<file path="config.mk">
export PLATFORM = asap7
export DESIGN_NAME = register_bank
export DESIGN_NICKNAME = d
export VERILOG_FILES = /design/src/rtl/register_bank_pkg.sv /design/src/rtl/register_bank_op_unit.sv /design/src/rtl/register_bank.sv
export SDC_FILE = /design/constraint.sdc
export NUM_CORES = 1
export LEC_CHECK = 0
export BUFFER_PORTS_ARGS = -buffer_cell BUFx2_ASAP7_75t_R
export CORE_UTILIZATION = 35
export CORNER = TC
export DETAILED_ROUTE_END_ITERATION = 10
export SETUP_SLACK_MARGIN = 40.0
export SLEW_MARGIN = 40
export SYNTH_ARGS = -nofsm -noshare
export SYNTH_HDL_FRONTEND = slang
export SYNTH_SLANG_ARGS = --single-unit
</file>
<file path="constraint.sdc">
# times in ps, capacitances in fF
create_clock -name clk -period 520 [get_ports clk]
set_clock_uncertainty 5 [all_clocks]
set_input_delay 104 -clock clk [delete_from_list [all_inputs] [get_ports clk]]
set_output_delay 104 -clock clk [all_outputs]
set_load 5 [all_outputs]
</file>
<file path="src/rtl/register_bank_pkg.sv">
// Shared definitions for the register bank: operation codes and their width.
// Latency: n/a (definitions only).
// Backpressure: n/a.
package register_bank_pkg;

  localparam int OP_W = 3;

  typedef logic [OP_W-1:0] op_t;

  localparam op_t OP_NOP = 3'd0;
  localparam op_t OP_LD  = 3'd1;
  localparam op_t OP_INC = 3'd2;
  localparam op_t OP_DEC = 3'd3;
  localparam op_t OP_SHL = 3'd4;
  localparam op_t OP_SHR = 3'd5;
  localparam op_t OP_CLR = 3'd6;
  // Code 7 is reserved and decodes as an invalid (no-op) operation.

endpackage

</file>
<file path="src/rtl/register_bank_op_unit.sv">
// Purpose: combinational evaluation of one register-local operation.
// Latency: 0 cycles (pure combinational).
// Backpressure: none; a result is produced for every input.
// Ports: cur_val (current register), op, wr_data (LOAD value) ->
//        result, carry_out, valid_op (1 for codes that modify state).
module reg_op_unit
  import register_bank_pkg::*;
#(
  parameter int WIDTH = 8
) (
  input  logic [WIDTH-1:0] cur_val,
  input  op_t              op,
  input  logic [WIDTH-1:0] wr_data,
  output logic [WIDTH-1:0] result,
  output logic             carry_out,
  output logic             valid_op
);

  always_comb begin
    result    = cur_val;
    carry_out = 1'b0;
    valid_op  = 1'b1;
    case (op)
      OP_LD:  result = wr_data;
      // Extend by one bit so the wrap-around carry falls out of the add.
      OP_INC: {carry_out, result} = {1'b0, cur_val} + (WIDTH+1)'(1);
      OP_DEC: begin
        result    = cur_val - WIDTH'(1);
        carry_out = (cur_val == '0);
      end
      OP_SHL: {carry_out, result} = {cur_val, 1'b0};
      OP_SHR: {result, carry_out} = {1'b0, cur_val};
      OP_CLR: result = '0;
      default: valid_op = 1'b0;  // NOP and reserved code
    endcase
  end

endmodule

</file>
<file path="src/rtl/register_bank.sv">
// Purpose: DEPTH x WIDTH register bank, one op-based write port, two combinational read ports, registered zero/carry flags.
// Latency: writes and flags commit at the sampling edge; reads are combinational (optionally bypassing the in-flight result).
// Backpressure: none; one operation is accepted every cycle.
// Ports: clk, rst (sync, active-high); op/wr_addr/wr_data write port;
//        rd_addr_a/rd_addr_b -> rd_data_a/rd_data_b; zero_flag, carry_flag.
module register_bank
  import register_bank_pkg::*;
#(
  parameter  int WIDTH  = 8,
  parameter  int DEPTH  = 4,
  parameter  int BYPASS = 1,
  localparam int AW     = (DEPTH > 1) ? $clog2(DEPTH) : 1
) (
  input  logic             clk,
  input  logic             rst,
  input  op_t              op,
  input  logic [AW-1:0]    wr_addr,
  input  logic [WIDTH-1:0] wr_data,
  input  logic [AW-1:0]    rd_addr_a,
  input  logic [AW-1:0]    rd_addr_b,
  output logic [WIDTH-1:0] rd_data_a,
  output logic [WIDTH-1:0] rd_data_b,
  output logic             zero_flag,
  output logic             carry_flag
);

  localparam logic [AW:0] DEPTH_L = (AW+1)'(DEPTH);

  logic [WIDTH-1:0] regs [DEPTH];

  logic             wr_in_range;
  logic [WIDTH-1:0] cur_val;
  logic [WIDTH-1:0] result;
  logic             carry_out;
  logic             valid_op;
  logic             commit;

  // Addresses past the last register exist when DEPTH is not a power of two.
  assign wr_in_range = ({1'b0, wr_addr} < DEPTH_L);
  assign cur_val     = wr_in_range ? regs[wr_addr] : '0;

  reg_op_unit #(.WIDTH(WIDTH)) u_op (
    .cur_val   (cur_val),
    .op        (op),
    .wr_data   (wr_data),
    .result    (result),
    .carry_out (carry_out),
    .valid_op  (valid_op)
  );

  // Reset wins over any op, so a write in a reset cycle is neither stored nor forwarded.
  assign commit = !rst && valid_op && wr_in_range;

  always_ff @(posedge clk) begin
    if (rst) begin
      for (int i = 0; i < DEPTH; i++) begin
        regs[i] <= '0;
      end
      zero_flag  <= 1'b0;
      carry_flag <= 1'b0;
    end else if (commit) begin
      regs[wr_addr] <= result;
      zero_flag     <= (result == '0);
      carry_flag    <= carry_out;
    end
  end

  function automatic logic [WIDTH-1:0] read_port(input logic [AW-1:0] addr);
    logic [WIDTH-1:0] val;
    val = '0;
    if ({1'b0, addr} < DEPTH_L) begin
      if ((BYPASS != 0) && commit && (addr == wr_addr)) begin
        val = result;
      end else begin
        val = regs[addr];
      end
    end
    return val;
  endfunction

  always_comb begin
    rd_data_a = read_port(rd_addr_a);
    rd_data_b = read_port(rd_addr_b);
  end

endmodule

</file>
==> flow_metrics.py, run 1 <==
metrics = {
    "yosys": {
        "syn_area_per_cell_um2": 0.117,
        "synth_most_common_cell": "NAND2x1",
        "postSynth.asyncResetShare": 0,
        "syn-instance-count": 449,
        "yosysTopAreaCell": "DFFHQNx1",
        "yosysUniqueCellTypes": 41,
        "ys_ff_latch": 34,
        "yosysSeqAreaShare": 0.188,
        "ys.flop_type": "DFFHQNx1",
        "yosysTopAreaCellShare": 0.188,
        "netlist_area_um2": 52.6,
        "yosys-top-cells-count": "NAND2x1, OA21x2, OA211x2, INVx1, DFFHQNx1",
        "synth.net_count": 468,
        "synth_warnings": 1,
        "synth_area_leaders": "DFFHQNx1, OA21x2, OA211x2, NAND2x1, OAI21x1",
    },
    "pwr": {
        "power_frac_seq": 0.291,
        "total_leakage_power_nw": 64.2,
        "peakVddDrop_mv": 1.51,
        "p_sw_frac": 0.358,
        "comb_power_share": 0.525,
        "clockPowerShare": 0.185,
        "p_sw_w": 0.000113,
        "intPower_w": 0.000203,
        "cellPowerDensity_nw_per_um2": 4630,
    },
    "clocking": {
        "clock_path_buffers": 2,
        "h-tree-depth": 2,
        "cts_hold_buf": 0,
        "cts.sinks": 34,
        "path_clk_slew_ps": 22,
        "cts_buffers": 5,
        "root_buffer": "BUFx4",
        "worstSkewPairLatency_ps": 56,
        "tritoncts": "built",
    },
    "setup_path": {
        "setup.worst_path.end_class": "primary output",
        "critPathRequiredTime_ps": 411,
        "critPathLaunchType": "input port",
        "crit_fanout": 7,
        "arrival_ps": 404,
        "r2r_cells": 10,
        "path_class": "in2out",
    },
    "layout": {
        "area_growth_pct": 29.6,
        "final_util": 0.460,
        "diodes": 0,
        "nets": 579,
        "nFillCells": 731,
        "fin_cells": 651,
        "drive_above_1_share": 0.551,
    },
    "sta": {
        "setup_viol": 0,
        "drv_slew": 0,
        "tightest_slew_ps": 178,
        "hold_viol": 0,
        "max_freq_mhz": 1950,
        "period_needed_ps": 513,
        "maxSlewHeadroom": 0.443,
        "period_share": 0.987,
        "rsz0062_at_grt": "true",
        "timing.final.ws_setup_ps": 6.54,
    },
    "die": {
        "fp.dieW_um": 14.3,
        "die-area_um2": 203,
        "io_pins": 37,
        "initial_core_util": 0.355,
        "rows": 45,
        "die_y_um": 14.3,
        "core_area_um2": 148,
    },
    "worst_hold_path": {
        "worst_hold_path_type": "reg2reg",
        "hold_depth": 1,
    },
    "detailed_routing": {
        "avgViaCountPerCell": 7.51,
        "vias": 4889,
        "postRouteAntennaNets": 0,
        "routed_wl_um": 1500,
        "drt_iter0_drc": 58,
        "drc": 0,
        "first_pass_iters": 4,
        "routedWlPerCell_um": 2.30,
    },
    "global_route": {
        "grt_max_degree": 33,
        "grt-ovfl-total": 0,
        "grt_pass1_wl_um": 2290,
        "grt_pass1_vias": 4308,
        "grt.total_usage": 0.0881,
    },
    "place": {
        "gp_congestion": 0.577,
        "io_buffers": 36,
        "pre_cts_ws_ps": -41.8,
        "place_hpwl_um": 1100,
        "placed_cells": 601,
    },
    "job": {
        "drv_cap": 0,
    },
    "outcome": {
        "status": "completed",
    },
}
-- per-stage QoR --
step | TNS [ps] | power, W | hold WS [ps] | cell area, um^2
global placement | -288 | 0.000234 | 54.1 | 60.3
CTS | 0 | 0.000310 | 54.8 | 66.4
floorplan | -6.58 | 0.000201 | 51.6 | 52.8
detailed placement | -315 | 0.000235 | 54.7 | 60.3
global route | -8.55 | 0.000325 | 57.9 | 68.2
finish | 0 | 0.000316 | 54.8 | 68.2
-- state kept, by name, indices dropped and copies added (netlist names) --
signal,flops
zero_flag,1
regs,32
carry_flag,1
-- routing by layer --
layer	global-route usage	routed length, um
M2	0.208	583
M3	0.187	773
M4	0.0159	123
M5	0.0114	19
M6	0	0
M7	0	0
-- cell type report --
type | count | area (um^2) | area share
inverter | 38 | 1.84 | 0.0269
timing repair buffer | 137 | 13.5 | 0.198
multi-input combinational | 342 | 39.2 | 0.574
sequential | 34 | 9.93 | 0.146
clock buffer | 8 | 0.904 | 0.0133
timing repair inverter | 2 | 0.233 | 0.00342
tap | 90 | 2.62 | 0.0385
-- what timing repair did --
item,CTS,global route
setup buffers,20,16
pin swaps,21,18
gates resized for setup,78,9
endpoints found under the setup margin,16,15
gates cloned,6,0
-- kinds of logic (layout without fill, tap and decap cells) --
| logic type | count (synthesis) | in the layout | share of synthesized area |
|---|---|---|---|
| buffers and inverters | 73 | 185 | 0.0922 |
| and+or+nand+nor | 147 | 147 | 0.252 |
| DFF | 34 | 34 | 0.188 |
| AOI/OAI and AO/OA | 183 | 183 | 0.431 |
| xor gates and xnor gates | 12 | 12 | 0.0366 |
-- worst paths after layout --
kind / slack, ps / endpoint / start
max: 7 / rd_data_a[6] / wr_addr[1]
min: 55 / carry_flag / carry_flag
max reg2reg: 153 / regs[2][7] / regs[0][2]
min reg2reg: 55 / carry_flag / carry_flag
-- critical path, stage by stage --
cell	delay, ps
BUFx12f	15
BUFx12f	18
NAND2x1	7
OA211x2	38
OR2x2	26
OR4x1	48
BUFx3	24
XNOR2x2	26
AO21x2	27
AND2x4	22
OA21x2	24
BUFx6f	20
-- power groups by stage --
stage / sequential (W) / combinational, W / clock (W)
3_5_place_dp: 0.0000968 / 0.000138 / 0
5_1_grt: 0.0000922 / 0.000172 / 0.0000610
2_1_floorplan: 0.0000957 / 0.000106 / 0
3_3_place_gp: 0.0000968 / 0.000137 / 0
6_report: 0.0000919 / 0.000166 / 0.0000584
4_1_cts: 0.0000922 / 0.000159 / 0.0000587
-- cells in the final DEF, fill, tap and decap left out, types with 3 or more instances in the layout --
cell type  synthesis  routed
BUFx6f             1      18
AO211x2            6       6
NAND2x2            0       6
OA222x2            3       3
AND2x2            23      12
AO32x1             5       5
BUFx4f             1       3
OA211x2           38      38
OAI21x1           26      26
OR3x1             27      25
BUFx2             30      21
BUFx12f            2       4
AOI211x1          16      16
NOR2x1            16      16
XOR2x2             5       5
OR2x2             13      13
AO21x1            23      23
AND3x1            11      11
AND2x4             0      11
XNOR2x2            7       7
AO22x1             4       3
DFFHQNx1          34      33
INVx1             36      36
AOI21x1            3       3
OA21x2            45      45
BUFx4              0       5
NAND2x1           46      40
OR4x1              5       5
BUFx3              1      93
Power figures use the tool's default switching activity.
==> inputs of run 2 (changes only) <==
--- a/config.mk
+++ b/config.mk
@@ -5,12 +5,13 @@
 export SDC_FILE = /design/constraint.sdc
 export NUM_CORES = 1
 export LEC_CHECK = 0
+export ABC_AREA = 1
 export BUFFER_PORTS_ARGS = -buffer_cell BUFx2_ASAP7_75t_R
 export CORE_UTILIZATION = 35
 export CORNER = TC
 export DETAILED_ROUTE_END_ITERATION = 10
 export SETUP_SLACK_MARGIN = 40.0
-export SLEW_MARGIN = 40
+export SLEW_MARGIN = 20
 export SYNTH_ARGS = -nofsm -noshare
 export SYNTH_HDL_FRONTEND = slang
 export SYNTH_SLANG_ARGS = --single-unit
==> run 2 against run 1 <==
  * Sequential power down 5.3%
  * Setup slack better by 30 ps
  * Total power fell by 17%
  * Sequential share of layout area is 1.4 points higher
  * Flip-flop and latch count unchanged
  * Critical path depth grew 1
  * Maximum frequency is 6.2% higher
  * Hold slack lost 5.5 ps
  * Critical endpoint unchanged
==> flow_metrics.py, run 2 <==
metrics = {
    "setup_path": {
        "crit_fanout": 17,
        "setup.worst_path.end_class": "primary output",
        "r2r_cells": 13,
        "r2r-end": "zero_flag",
        "critical_path.max_stage_delay_ps": 29,
        "crit_chain": "BUFx12f, INVx8, NOR2x1, NOR2x1, NOR2x1, NOR2x2, NAND2x2, NOR2x1, NOR2x1, OAI21x1, AOI21x1, AO21x2, BUFx4f",
        "r2r_slack_ps": 171,
        "path_class": "in2out",
        "path_buf_inv": 3,
        "r2r-start": "regs[0][0]",
        "arrival_ps": 375,
        "cpMaxStageDelayCell": "AO21x2",
        "critPathRequiredTime_ps": 411,
        "cpMostUsedCell": "NOR2x1",
        "cp_top_family": "simple AND/OR/NAND/NOR gates",
        "critPathLaunchType": "input port",
    },
    "layout": {
        "top_regs": "regs: 32 flops, carry_flag: 1 flops, zero_flag: 1 flops",
        "largest_register_ffs": 32,
        "drive_above_1_share": 0.369,
        "diodes": 0,
        "fin_cells": 625,
        "layout_common_cells": "NAND2x1, BUFx3, NOR2x1",
        "area_growth_pct": 22.8,
        "regMostFlops": "regs",
        "final_common_cell": "NAND2x1",
        "design_area_um2": 62.2,
        "nets": 555,
    },
    "sta": {
        "tightest_slew_ps": 127,
        "drv_slew": 0,
        "period_needed_ps": 484,
        "timing.final.ws_setup_ps": 36.4,
        "hold_viol": 0,
        "period_share": 0.930,
        "max_freq_mhz": 2070,
        "setup_viol": 0,
        "rsz0062_at_grt": "true",
        "maxSlewHeadroom": 0.603,
    },
    "detailed_routing": {
        "routed_wl_um": 1240,
        "avgViaCountPerCell": 6.87,
        "drc": 0,
        "routedWlPerCell_um": 1.99,
        "postRouteAntennaNets": 0,
        "first_pass_iters": 3,
        "vias": 4295,
        "drt_iter0_drc": 91,
    },
    "yosys": {
        "yosysTopAreaCellShare": 0.196,
        "yosysTopAreaCell": "DFFHQNx1",
        "synth_most_common_cell": "NAND2x1",
        "postSynth.asyncResetShare": 0,
        "yosys-top-cells-count": "NAND2x1, NOR2x1, INVx1, DFFHQNx1, OAI22x1",
        "syn_area_per_cell_um2": 0.114,
        "yosysUniqueCellTypes": 30,
        "synth.net_count": 464,
        "yosysSeqAreaShare": 0.196,
        "netlist_area_um2": 50.6,
        "ys.flop_type": "DFFHQNx1",
        "syn-instance-count": 445,
        "synth_area_leaders": "DFFHQNx1, NAND2x1, OAI22x1, NOR2x1, OAI21x1",
        "ys_ff_latch": 34,
        "synth_warnings": 1,
    },
    "outcome": {
        "status": "completed",
    },
    "pwr": {
        "total_leakage_power_nw": 53.8,
        "peakVddDrop_mv": 1.12,
        "cellPowerDensity_nw_per_um2": 4230,
        "power_w": 0.000263,
    },
    "global_route": {
        "grt-ovfl-total": 0,
        "grt.total_usage": 0.0760,
        "grt_max_degree": 24,
        "grt_pass1_wl_um": 1920,
        "grt_pass1_vias": 3880,
    },
    "clocking": {
        "h-tree-depth": 2,
        "root_buffer": "BUFx4",
        "cts_buffers": 5,
        "clock_path_buffers": 2,
        "tritoncts": "built",
        "cts.sinks": 34,
        "path_clk_slew_ps": 20,
        "worstSkewPairLatency_ps": 55,
    },
    "die": {
        "die_y_um": 14.0,
        "rows": 44,
        "core_area_um2": 142,
        "fp.dieW_um": 14.0,
        "initial_core_util": 0.355,
        "io_pins": 37,
        "die-area_um2": 197,
    },
    "worst_hold_path": {
        "worstHoldStart": "regs[3][4]",
        "worst_hold_path_type": "reg2reg",
        "hold_depth": 1,
        "hold_end": "regs[3][4]",
    },
    "place": {
        "placed_cell_area_um2": 57.5,
        "placed_cells": 590,
        "io_buffers": 36,
        "place_hpwl_um": 1000,
        "pre_cts_ws_ps": -3.09,
        "gp_congestion": 0.555,
    },
    "job": {
        "drv_cap": 0,
    },
}
run 2: changes by cell type after synthesis, moves of 7 or more:
cell and delta:
OA211x2 -38, NOR2x1 +34, OAI22x1 +32, OA21x2 -27, OR3x1 -26, NAND2x1 +22, AOI21x1 +20, BUFx2 -17
AOI211x1 -16, AO32x1 +14, OR2x2 -11, NOR2x2 +10, INVx1 +9, AO21x1 +7
run 2: what timing repair did:
item	CTS	global route
cloned	2	0
setup buffers	12	13
endpoints found under the setup margin	16	15
pin swaps	24	14
hold buffers	0	0
hold endpoints to repair	0	0
gates resized for setup	34	13
run 2: logic make-up after synthesis:
group / count (synthesis) / synth area share
and+or+nand+nor: 180 / 0.342
AOI/OAI and AO/OA: 158 / 0.362
xor gates and xnor gates: 5 / 0.0158
DFF: 34 / 0.196
buffers and inverters: 68 / 0.0844
run 2: layer usage:
metal | global-route usage | wire [um]
M2 | 0.179 | 519
M3 | 0.156 | 609
M4 | 0.0126 | 91
M5 | 0.0191 | 21
M6 | 0 | 0
M7 | 0 | 0
run 2: final cells by class:
class | instances | area, um^2
Fill cell | 760 | 80.3
Multi-Input combinational cell | 343 | 36.7
Sequential cell | 34 | 9.94
Timing Repair Buffer | 102 | 9.52
Tap cell | 88 | 2.57
Inverter | 49 | 2.43
Clock buffer | 8 | 0.904
Timing Repair inverter | 1 | 0.0583
run 2: worst max-delay path by stage:
stage	end	slack, ps	cells after the start	startpoint
2_1_floorplan	rd_data_a[7]	33	12	wr_addr[0]
3_3_place_gp	rd_data_a[7]	2	13	wr_addr[0]
3_5_place_dp	rd_data_a[7]	-3	13	wr_addr[0]
4_1_cts	rd_data_a[7]	34	14	wr_addr[0]
5_1_grt	rd_data_a[7]	23	13	wr_addr[0]
6_report	rd_data_a[6]	36	13	wr_addr[0]
run 2: per-stage QoR:
stage / TNS (ps) / hold WS [ps] / utilization
3_5_place_dp: -3.09 / 49.1 / 0.404
6_report: 0 / 49.2 / 0.436
5_1_grt: 0 / 52.9 / 0.436
4_1_cts: 0 / 49.4 / 0.426
3_3_place_gp: 0 / 48.4 / 0.404
2_1_floorplan: 0 / 46.8 / -
run 2: where the power goes:
group / total (W) / internal [W] / switching, W / leakage [nW]
sequential: 0.0000870 / 0.0000823 / 0.00000469 / 7.62
clock: 0.0000570 / 0.0000308 / 0.0000262 / 1.11
combinational: 0.000119 / 0.0000510 / 0.0000681 / 45.1
